==> src/rtl/fir_sample_streamer.sv <==
// fir_sample_streamer: FIFO-fed paced sample source for the fir xin input, with zero flush and done pulse.
// Optional FIR_STREAMER_REPLAY_EN turns the FIFO into a circular pattern buffer during a run.
module fir_sample_streamer #(
  parameter int DATA_W    = 16,
  parameter int DEPTH     = 16,
  parameter int DIV_W     = 8,
  parameter int CNT_W     = 16,
  parameter int FLUSH_LEN = 10
) (
  input  logic                       clock,
  input  logic                       reset,
  input  logic                       wr_en,
  input  logic [DATA_W-1:0]          wr_data,
  output logic                       full,
  output logic [$clog2(DEPTH):0]     level,
  input  logic                       start,
  input  logic                       abort,
  input  logic [DIV_W-1:0]           rate_div,
  input  logic [CNT_W-1:0]           num_samples,
  output logic [DATA_W-1:0]          xin,
  output logic                       xin_valid,
  output logic                       busy,
  output logic                       underrun,
  output logic                       done
);
  localparam int AW = $clog2(DEPTH);
  localparam int LW = AW + 1;
  localparam int FW = $clog2(FLUSH_LEN + 2);
  typedef enum logic [1:0] {IDLE, RUN, FLUSH, DONE} state_t;
  state_t            state, state_n;
  logic [DIV_W-1:0]  rate, rate_n, tcnt, tcnt_n;
  logic [CNT_W-1:0]  rem, rem_n;
  logic [FW-1:0]     fcnt, fcnt_n;
  logic [DATA_W-1:0] mem [DEPTH];
  logic [AW-1:0]     rp, wp;
  logic [DATA_W-1:0] head, xin_n, wdata;
  logic [LW-1:0]     level_n;
  logic              xv_n, und_n, done_n, busy_n, pop, wr, tick, empty;
  assign head   = mem[rp];
  assign empty  = level == '0;
  assign tick   = state != IDLE && tcnt == '0;
  assign busy_n = state_n != IDLE;
`ifdef FIR_STREAMER_REPLAY_EN
  // popped head is re-pushed at the tail, so a run never changes the occupancy
  assign wr      = pop || (wr_en && state == IDLE && !full);
  assign wdata   = pop ? head : wr_data;
  assign level_n = level + LW'(wr && !pop);
`else
  assign wr      = wr_en && (!full || pop);
  assign wdata   = wr_data;
  assign level_n = level + LW'(wr) - LW'(pop);
`endif
  always_comb begin
    state_n = state;
    rate_n  = rate;
    tcnt_n  = (tcnt == rate) ? '0 : tcnt + 1'b1;
    rem_n   = rem;
    fcnt_n  = fcnt;
    xin_n   = xin;
    xv_n    = 1'b0;
    und_n   = underrun;
    done_n  = 1'b0;
    pop     = 1'b0;
    if (state == IDLE) begin
      tcnt_n = '0;
      if (start && num_samples != '0) begin
        state_n = RUN;
        rate_n  = rate_div;
        rem_n   = num_samples;
        und_n   = 1'b0;
      end else done_n = start;
    end else if (abort) begin
      state_n = IDLE;
      tcnt_n  = '0;
    end else if (tick) begin
      if (state == RUN) begin
        pop    = !empty;
        xin_n  = empty ? '0 : head;
        xv_n   = 1'b1;
        und_n  = underrun | empty;
        rem_n  = rem - 1'b1;
        fcnt_n = FW'(FLUSH_LEN);
        if (rem == CNT_W'(1)) state_n = (FLUSH_LEN == 0) ? DONE : FLUSH;
      end else if (state == FLUSH) begin
        xin_n  = '0;
        xv_n   = 1'b1;
        fcnt_n = fcnt - 1'b1;
        if (fcnt == FW'(1)) state_n = DONE;
      end else begin
        // done waits one full tick period after the last flush sample
        done_n  = 1'b1;
        state_n = IDLE;
      end
    end
  end
  always_ff @(posedge clock or negedge reset) begin
    if (!reset) begin
      state     <= IDLE;
      rate      <= '0;
      tcnt      <= '0;
      rem       <= '0;
      fcnt      <= '0;
      rp        <= '0;
      wp        <= '0;
      level     <= '0;
      full      <= 1'b0;
      xin       <= '0;
      xin_valid <= 1'b0;
      busy      <= 1'b0;
      underrun  <= 1'b0;
      done      <= 1'b0;
    end else begin
      state     <= state_n;
      rate      <= rate_n;
      tcnt      <= tcnt_n;
      rem       <= rem_n;
      fcnt      <= fcnt_n;
      rp        <= rp + AW'(pop);
      wp        <= wp + AW'(wr);
      level     <= level_n;
      full      <= level_n == LW'(DEPTH);
      xin       <= xin_n;
      xin_valid <= xv_n;
      busy      <= busy_n;
      underrun  <= und_n;
      done      <= done_n;
    end
  end
  always_ff @(posedge clock) begin
    if (wr) mem[wp] <= wdata;
  end
endmodule

==> config.mk <==
export PLATFORM = ihp-sg13g2
export DESIGN_NAME = fir_sample_streamer
export DESIGN_NICKNAME = d
export VERILOG_FILES = /design/src/rtl/fir_sample_streamer.sv
export SDC_FILE = /design/constraint.sdc
export NUM_CORES = 1
export LEC_CHECK = 0
export BUFFER_PORTS_ARGS = -buffer_cell sg13g2_buf_1
export CORE_MARGIN = 22
export CORE_UTILIZATION = 61
export DETAILED_ROUTE_END_ITERATION = 7
export GPL_ROUTABILITY_DRIVEN = 0
export GPL_TIMING_DRIVEN = 1
export PLACE_DENSITY_LB_ADDON = 0.2
export SETUP_SLACK_MARGIN = 0.1
export SYNTH_ARGS = -nofsm -noshare
export SYNTH_HDL_FRONTEND = slang
export SYNTH_SLANG_ARGS = --single-unit
==> constraint.sdc <==
create_clock -name clock -period 1.9 [get_ports clock]
set_input_delay 0.19 -clock clock [delete_from_list [all_inputs] [get_ports clock]]
set_output_delay 0.19 -clock clock [all_outputs]
set_load 0.02 [all_outputs]
==> results of run 1 <==
==> sequential cells by signal, summed over array words and instances, names as in the netlist, 2 cells and up <==
| signal | count |
|---|---|
| level | 5 |
| fcnt | 4 |
| rem | 16 |
| rate | 8 |
| state | 2 |
| rp | 4 |
| wp | 4 |
| mem | 256 |
| xin | 16 |
| tcnt | 8 |
==> power breakdown <==
part / switching, mW / total [mW] / internal [mW]
Combinational: 3.06 / 7.24 / 4.18
Sequential: 1.27 / 15.1 / 13.8
Clock: 2.00 / 6.00 / 4.00
Total: 6.33 / 28.3 / 22.0
==> critical path: cells and delay by family (launching register included) <==
kind / cells / cell delay [ps]
and+or+nand+nor: 4 / 660
buffers and inverters: 2 / 330
muxes: 1 / 200
DFF: 1 / 220
AOI/OAI and AO/OA: 1 / 190
==> routing by layer <==
metal	part of all wire, %	GRT usage [%]	vias up	routed length [um]
Metal5	0	0	-	0
Metal4	2.3	0.134	0	1160
Metal3	45	15.3	210	22200
Metal2	53	23.9	4616	26400
Metal1	-	-	5162	-
==> kinds of logic (layout without fill, tap and decap cells) <==
group / Yosys count / count (layout) / synth area share (%)
multiplexers: 347 / 347 / 26.5
flip-flops: 328 / 328 / 56.1
AND/OR/NAND/NOR: 213 / 213 / 6.93
buffers and inverters: 151 / 315 / 5.16
AO/OA/AOI/OAI: 118 / 118 / 3.99
XOR/XNOR: 26 / 26 / 1.32
other: 1 / 256 / 0.0253
==> cells in the mapped netlist (4+ instances only) <==
cell type / n
nand3b_1: 4
buf_8: 17
nor2b_1: 5
mux2_1: 283
nor3_1: 20
a21oi_1: 53
buf_4: 17
xor2_1: 4
nand3_1: 22
nor3_2: 5
buf_1: 86
mux4_1: 64
and3_1: 4
xnor2_1: 22
or4_1: 5
and2_1: 7
dfrbpq_1: 328
nor4_1: 10
a22oi_1: 10
nand2_1: 49
o21ai_1: 43
buf_2: 10
inv_1: 21
nand2b_1: 22
a21o_1: 6
nor2_1: 38
or2_1: 4
nand4_1: 8
nor4_2: 5
==> area by class of cell <==
class                           instances  area (um^2)  share of cell area [%]
Sequential cell                       328        16100                    47.9
Clock buffer                           57         2390                    7.13
Multi-Input combinational cell        704        11100                    33.1
Timing Repair Buffer                  237         2000                    5.98
Tie cell                              256         1860                    5.54
Inverter                               21          114                   0.341
==> final timing paths <==
| kind | cells after the start | slack [ps] | startpoint | endpoint |
|---|---|---|---|---|
| min in group asynchronous | 1 | 210 | reset | rate[5] |
| max in group asynchronous | 3 | 1150 | reset | xin[2] |
| min reg2reg | 2 | 280 | xin[11] | xin[11] |
| max | 8 | 180 | tcnt[1] | mem[1][0] |
| min | 2 | 60 | rate_div[3] | rate[3] |
| max reg2reg | 8 | 180 | tcnt[1] | mem[1][0] |
==> timing repair <==
action                     4_1_cts  5_1_grt
setup buffers                    0       11
gates resized for setup          0        8
setup endpoints to repair        0      222
==> stage by stage <==
stage	hold WS, ps	util (%)	instance area, um^2	cells
2_1_floorplan	268	-	30500	1439
3_3_place_gp	269	66.5	31000	1535
4_1_cts	31.6	71.6	33400	1592
5_1_grt	18.5	71.8	33500	1603
6_report	60.4	71.8	33500	1603
3_5_place_dp	275	66.5	31000	1535
==> flow_summary.toml, run 1 <==
[critical_path]
critical_path_required_ps = 2100
cp.arrival_ps = 1920
path_common_cell = "nor4_2"
slowest_stage = "buf_2"
endpoint_kind = "flop"
startpoint_type = "flop"
crit_chain = "nor4_2 -> and2_1 -> nand3b_1 -> buf_4 -> a21o_1 -> nor4_2 -> buf_2 -> mux2_1"
critical_path_class = "reg -> reg"
crit_fanout = 7
max_stage_delay_ps = 230

[clock_tree]
cts_hold_buf = 0
cts.path.max_buffers = 3
cts_tree = "done"
cts.sinks = 328
htreeDepth = 3
cts_buffers = 50
cts_root_buf = "buf_8"
path_clk_slew_ps = 30
clock_latency_ps = 320

[synth]
dominantRegCellSynth = "dfrbpq_1"
synth.area.top_cells = "dfrbpq_1 56%, mux2_1 18%, mux4_1 8.5%"
ys_ff_latch = 328
seq_area_frac_synth_pct = 56.1
syn_area_um2 = 28600
synth_top_area_share_pct = 56.1
yosys_warnings = 1
synth.avg_cell_area_um2 = 24.2
yosysTopAreaCell = "dfrbpq_1"
synth.distinct_cells = 34
synthCells = 1184

[cells_and_area]
fillers = 1879
final_nets = 1643
antenna_cells = 0
layout_commonest_cell = "dfrbpq_1"
syn_to_final_growth_pct = 17.0
drive_gt1_share_pct = 7.61
final_cell_mix = "328 x dfrbpq_1, 283 x mux2_1, 256 x tiehi, 185 x buf_1, 64 x mux4_1"

[sta]
drv_fanout = 0
clock.fmax_mhz = 582
fin_ws_ps = 182
tns_ps = 0
min_period_over_period_pct = 90.4
rsz0062_at_grt = "no"
slew_headroom_pct = 85.1
setup_violations = 0
fin_crit_ps = 1720
fin_worst_skew_ps = 9.24
worst_pin_slew_ps = 373
slew_violations = 0
finalHoldViolations = 0

[route]
routed_wl_um = 49800
drc = 0
drt_iter0_markers = 593
final_antenna_net_count = 0
drt_first_pass_iters = 4
vias = 9988
wire_per_inst_um = 31.1
viasPerCell = 6.23

[placed_design]
hpwl_um = 37100
dp_slack_ps = 143
port_buffers = 70

[global_routing]
antenna_found_initial = 0
grt_use_total_pct = 9.60
grt_pass1_wl_um = 76300
overflow = 0
grt_max_degree = 9
grt_pass1_vias = 10500

[floorplan]
coreArea_um2 = 46600
num_tap_cells = 0
dieHeight_um = 261
die_area_um2 = 67900
start_util_pct = 61.4
io_pins = 71
fp-row-count = 57
dieWidth_um = 261

[pwr]
vdd_drop_max_mv = 22.3
p_total_mw = 28.3
pwr_density_cell_nw_per_um2 = 845
static-leakage-power_nw = 1080

[hold_path]
hold_path.class = "in -> reg"

[flow_run]
drv_cap = 0

[status]
status = "complete, no violations"
Power figures use the tool's default switching activity.
==> run 2, diff against run 1 <==
Settings changed: ABC_AREA set to 1.
==> run 2 against run 1 <==
Cell count is 47% higher. Core utilization grew 2.2 points. Hold slack hardly changed. Synthesized cell count grew 55%. Total power shrank 0.73%. Register-to-register slack worse by 70 ps. Critical path depth up 5. Wire length grew 22%. First-iteration DRC count increased by 68%. Critical endpoint is now mem[15][11]. Largest cell class unchanged.
==> flow_summary.toml, run 2 <==
[status]
status = "complete, no violations"

[synth]
synth.distinct_cells = 32
syn_area_um2 = 28700
ys_ff_latch = 328
synthCells = 1838
yosysTopAreaCell = "dfrbpq_1"
synth_common_cells = "433 x o21ai_1, 328 x dfrbpq_1, 296 x nand2_1"
yosysMostFrequentCell = "o21ai_1"
synth.area.top_cells = "dfrbpq_1 56%, o21ai_1 14%, nand2_1 7.5%"
dominantRegCellSynth = "dfrbpq_1"
seq_area_frac_synth_pct = 55.9
synth_top_area_share_pct = 55.9
yosys_warnings = 1
synth.avg_cell_area_um2 = 15.6

[sta]
slew_headroom_pct = 83.5
clock.fmax_mhz = 560
min_period_over_period_pct = 93.9
slew_violations = 0
fin_crit_ps = 1780
drv_fanout = 0
rsz0062_at_grt = "yes"
finalHoldViolations = 0
holdWs_ps = 60.0
fin_worst_skew_ps = 10.4
setup_violations = 0
worst_pin_slew_ps = 414

[global_routing]
overflow = 0
grt_use_total_pct = 11.3
grt_pass1_wl_um = 91900
grt-busiest-layer = "Metal2"
grtUsagemetal3_pct = 17.1
grt_util_metal2_pct = 29.1
grt_util_metal4_pct = 0.242
grt_max_degree = 9
grt_pass1_vias = 13500
antenna_found_initial = 0

[cells_and_area]
reg.largest.list = "mem: 256 flops, rem: 16 flops, xin: 16 flops"
final_nets = 2398
top_register = "mem"
syn_to_final_growth_pct = 20.5
antenna_cells = 0
largest_reg_flops = 256
final_cell_mix = "433 x o21ai_1, 325 x dfrbpq_1, 295 x nand2_1, 289 x buf_1, 256 x tiehi"
layout_commonest_cell = "o21ai_1"
final_cells = 2358
fillers = 2062
drive_gt1_share_pct = 6.87

[route]
drt_first_pass_iters = 4
routed_wl_um = 60500
vias = 14300
drc = 0
drt_iter0_markers = 996
final_antenna_net_count = 0
viasPerCell = 6.05
wire_per_inst_um = 25.7

[pwr]
static-leakage-power_nw = 982
p_total_mw = 28.1
pwr_density_cell_nw_per_um2 = 812
vdd_drop_max_mv = 12.4

[clock_tree]
cts_buffers = 50
cts_tree = "done"
cts.path.max_buffers = 3
htreeDepth = 3
path_clk_slew_ps = 30
clock_latency_ps = 320
cts_root_buf = "buf_8"
cts.sinks = 328
cts_hold_buf = 0

[floorplan]
dieWidth_um = 261
num_tap_cells = 0
dieHeight_um = 261
die_area_um2 = 68100
io_pins = 71
coreArea_um2 = 46700
fp-row-count = 57
start_util_pct = 61.5

[critical_path]
cp.arrival_ps = 1980
r2r-end = "mem[15][11]"
cp-endpoint = "mem[15][11]"
startpoint_type = "flop"
r2r_start = "tcnt[2]"
critical_path_class = "reg -> reg"
critical_path_required_ps = 2090
crit_fanout = 8
rrSetupSlack_ps = 120
startpoint = "tcnt[2]"
ff2ff_path_depth = 13
endpoint_kind = "flop"

[flow_run]
drv_cap = 0

[hold_path]
hold_path.class = "in -> reg"

[placed_design]
port_buffers = 70
hpwl_um = 43900
placedCellCount = 2255
-- run 2: cell count changes in the layout (fill, tap and decap cells not counted), moves of 12 or more --
| cell | delta |
|---|---|
| o21ai_1 | +390 |
| mux2_1 | -275 |
| nand2_1 | +246 |
| inv_1 | +188 |
| nand3_1 | +114 |
| buf_1 | +104 |
| a21oi_1 | +94 |
| mux4_1 | -64 |
| nand2_2 | +27 |
| nor2_2 | +16 |
| nand2b_1 | -13 |
| nor2_1 | -12 |
-- run 2: final cells by class --
class	instances	area (um^2)	area share, %
repair buffers	338	2760	7.97
multi-input cells	1167	10400	29.9
flip-flops and latches	328	16100	46.4
clock buffers	57	2390	6.90
tie cells	256	1860	5.37
inverters	212	1170	3.39
-- run 2: power breakdown --
group	internal, mW	switching, mW
registers	13.7	1.24
clock network	4.00	2.05
logic	2.58	4.54
total	20.3	7.84
-- run 2: worst min-delay path by stage --
stage | start | endpoint | slack (ps) | cells after the start
floorplan | mem[11][10] | mem[11][10] | 270 | 2
global placement | underrun | underrun | 270 | 2
detailed placement | mem[2][5] | mem[2][5] | 280 | 2
CTS | rate_div[3] | rate[3] | 30 | 2
global route | rate_div[5] | rate[5] | 20 | 2
finish | rate_div[3] | rate[3] | 60 | 2
-- run 2: repair_timing --
action / in CTS / in global routing
cloned: 0 / 0
resized for setup: 1 / 19
endpoints found under the setup margin: 9 / 234
pin swaps: 2 / 18
setup buffers: 13 / 33
-- run 2: per-stage QoR --
step | setup WS, ps | cell area [um^2] | setup TNS [ps] | util [%]
after CTS | 101 | 34200 | 0 | 73.2
after global placement | 169 | 31700 | 0 | 67.8
after global routing | -23.9 | 34600 | -122 | 74.1
after floorplan | 378 | 30600 | 0 | -
after detailed placement | 101 | 31700 | 0 | 67.8
final | 115 | 34600 | 0 | 74.1
-- run 2: cell families after synthesis --
| kind of cell | share of synthesized area, % |
|---|---|
| compound gates | 18.6 |
| xor+xnor | 1.01 |
| buf+inv | 8.14 |
| other cells | 0.0253 |
| simple gates | 15.8 |
| flops | 55.9 |
| mux | 0.505 |
-- run 2: critical path, stage by stage, from the launching register on --
cell,delay (ps)
dfrbpq_2,200
nor2_1,100
nand3_1,130
nor2_2,120
nand3_1,140
a21oi_2,140
nand2_2,110
nor2_2,180
buf_1,130
nand2_2,100
buf_8,120
buf_4,100
nand2_1,50
o21ai_1,40
-- run 2: metal layers --
metal | routed length [um] | vias to the layer above
Metal5 | 50 | -
Metal1 | - | 7117
Metal2 | 30900 | 6567
Metal3 | 25700 | 576
Metal4 | 3930 | 8
==> run 3, diff against run 2 <==
Settings changed: CORE_UTILIZATION 61 to 35.
==> run 3 against run 2 <==
Clock skew is 1.1 ps lower. Hold slack better by 35 ps. Core utilization shrank 31 points. Largest power group unchanged.
==> flow_summary.toml, run 3 (synthesis results as in run 2) <==
[sta]
clock.fmax_mhz = 581
slew_headroom_pct = 87.2
finalHoldViolations = 0
min_period_over_period_pct = 90.6
fin_ws_ps = 178
setup_violations = 0
worst_pin_slew_ps = 322
fin_worst_skew_ps = 9.30
fin_crit_ps = 1720
drv_fanout = 0
tns_ps = 0
rsz0062_at_grt = "yes"
holdWs_ps = 95.5
slew_violations = 0

[route]
drt_iter0_markers = 624
vias = 13500
viasPerCell = 5.68
drt_first_pass_iters = 4
final_antenna_net_count = 0
routed_wl_um = 62300
wire_per_inst_um = 26.2
drc = 0

[critical_path]
critical-path-top-delay-family = "buffers and inverters"
slowest_stage = "dfrbpq_2"
cp-endpoint = "tcnt[1]"
endpoint_kind = "flop"
critical_path_required_ps = 2040
crit_buf_inv = 19
cp.arrival_ps = 1860
startpoint_type = "flop"
rrSetupSlack_ps = 180
crit_fanout = 4
critical_path_class = "reg -> reg"
r2r-end = "tcnt[1]"
path_common_cell = "buf_1"
ff2ff_path_depth = 21
crit_chain = "nor2_2 -> buf_1 -> buf_1 -> buf_1 -> buf_1 -> buf_1 -> buf_1 -> buf_1 -> buf_1 -> buf_1 -> buf_1 -> buf_1 -> buf_1 -> buf_1 -> buf_1 -> buf_1 -> buf_1 -> buf_1 -> buf_1 -> buf_1 -> nor3_1"
startpoint = "tcnt[0]"
max_stage_delay_ps = 200
worst-path-stages = 21
r2r_start = "tcnt[0]"

[flow_run]
drv_cap = 0

[floorplan]
fp-row-count = 75
io_pins = 71
die_area_um2 = 109000
start_util_pct = 35.4
coreArea_um2 = 81100
dieHeight_um = 331
dieWidth_um = 331
num_tap_cells = 0

[placed_design]
port_buffers = 70
dp_slack_ps = 11.3
hpwl_um = 46400

[global_routing]
grt_pass1_wl_um = 93800
grt_max_degree = 9
grt_pass1_vias = 13700
overflow = 0
antenna_found_initial = 0
grt_use_total_pct = 7.39

[hold_path]
hold_path.class = "in -> reg"

[clock_tree]
cts.path.max_buffers = 3
cts_root_buf = "buf_16"
clock_latency_ps = 280
htreeDepth = 3
cts_tree = "done"
cts.sinks = 328
cts_buffers = 50
path_clk_slew_ps = 30

[cells_and_area]
largest_reg_flops = 256
final_nets = 2418
reg.largest.list = "mem: 256 flops, rem: 16 flops, xin: 16 flops"
final_cell_mix = "433 x o21ai_1, 322 x dfrbpq_1, 295 x nand2_1, 259 x buf_1, 256 x tiehi"
antenna_cells = 0
top_register = "mem"
syn_to_final_growth_pct = 22.2
drive_gt1_share_pct = 8.83
fillers = 5044
layout_commonest_cell = "o21ai_1"

[pwr]
vdd_drop_max_mv = 14.7
static-leakage-power_nw = 3040
pwr_density_cell_nw_per_um2 = 813

[status]
status = "complete, no violations"
==> run 3: timing repair <==
| action | in CTS | in global routing |
|---|---|---|
| cloned | 0 | 0 |
| hold buffers | 0 | 0 |
| resized for setup | 7 | 48 |
| pin swaps | 6 | 20 |
| setup buffers | 27 | 40 |
| endpoints found under the setup margin | 165 | 208 |
==> run 3: stage by stage <==
step           std cells  instance area, um^2  utilization (%)  power (mW)
4_1_cts             2338                34600             42.7        28.4
3_5_place_dp        2254                31700             39.1        21.7
5_1_grt             2378                35100             43.3        30.1
2_1_floorplan       2093                30600                -        19.4
6_report            2378                35100             43.3        28.5
3_3_place_gp        2254                31700             39.1        21.6
==> run 3: how the worst min path moves through the flow <==
stage / to / start / slack [ps] / depth (start not counted)
2_1_floorplan: mem[11][10] / mem[11][10] / 270 / 2
3_3_place_gp: underrun / underrun / 280 / 2
3_5_place_dp: underrun / underrun / 280 / 2
4_1_cts: rate[3] / rate_div[3] / 40 / 2
5_1_grt: rate[3] / rate_div[3] / 40 / 2
6_report: rate[3] / rate_div[3] / 100 / 2
==> run 3: metal layers <==
layer	global-route usage, %	up-vias	routed length, um
Metal5	0	-	0
Metal4	0.0551	0	1420
Metal3	12.4	220	28200
Metal2	17.6	6130	32700
Metal1	-	7161	-
==> run 3: where the power goes <==
part	internal (mW)	switching [mW]
sequential	13.7	1.15
combinational	2.68	4.48
clock	4.36	2.16
==> run 3: area by class of cell <==
class | count | area [um^2] | share of cell area [%]
sequential | 328 | 16100 | 45.8
clock buffer | 57 | 2590 | 7.36
inverter | 212 | 1170 | 3.34
timing repair buffer | 358 | 3090 | 8.79
tie | 256 | 1860 | 5.29
multi-input combinational | 1167 | 10300 | 29.4
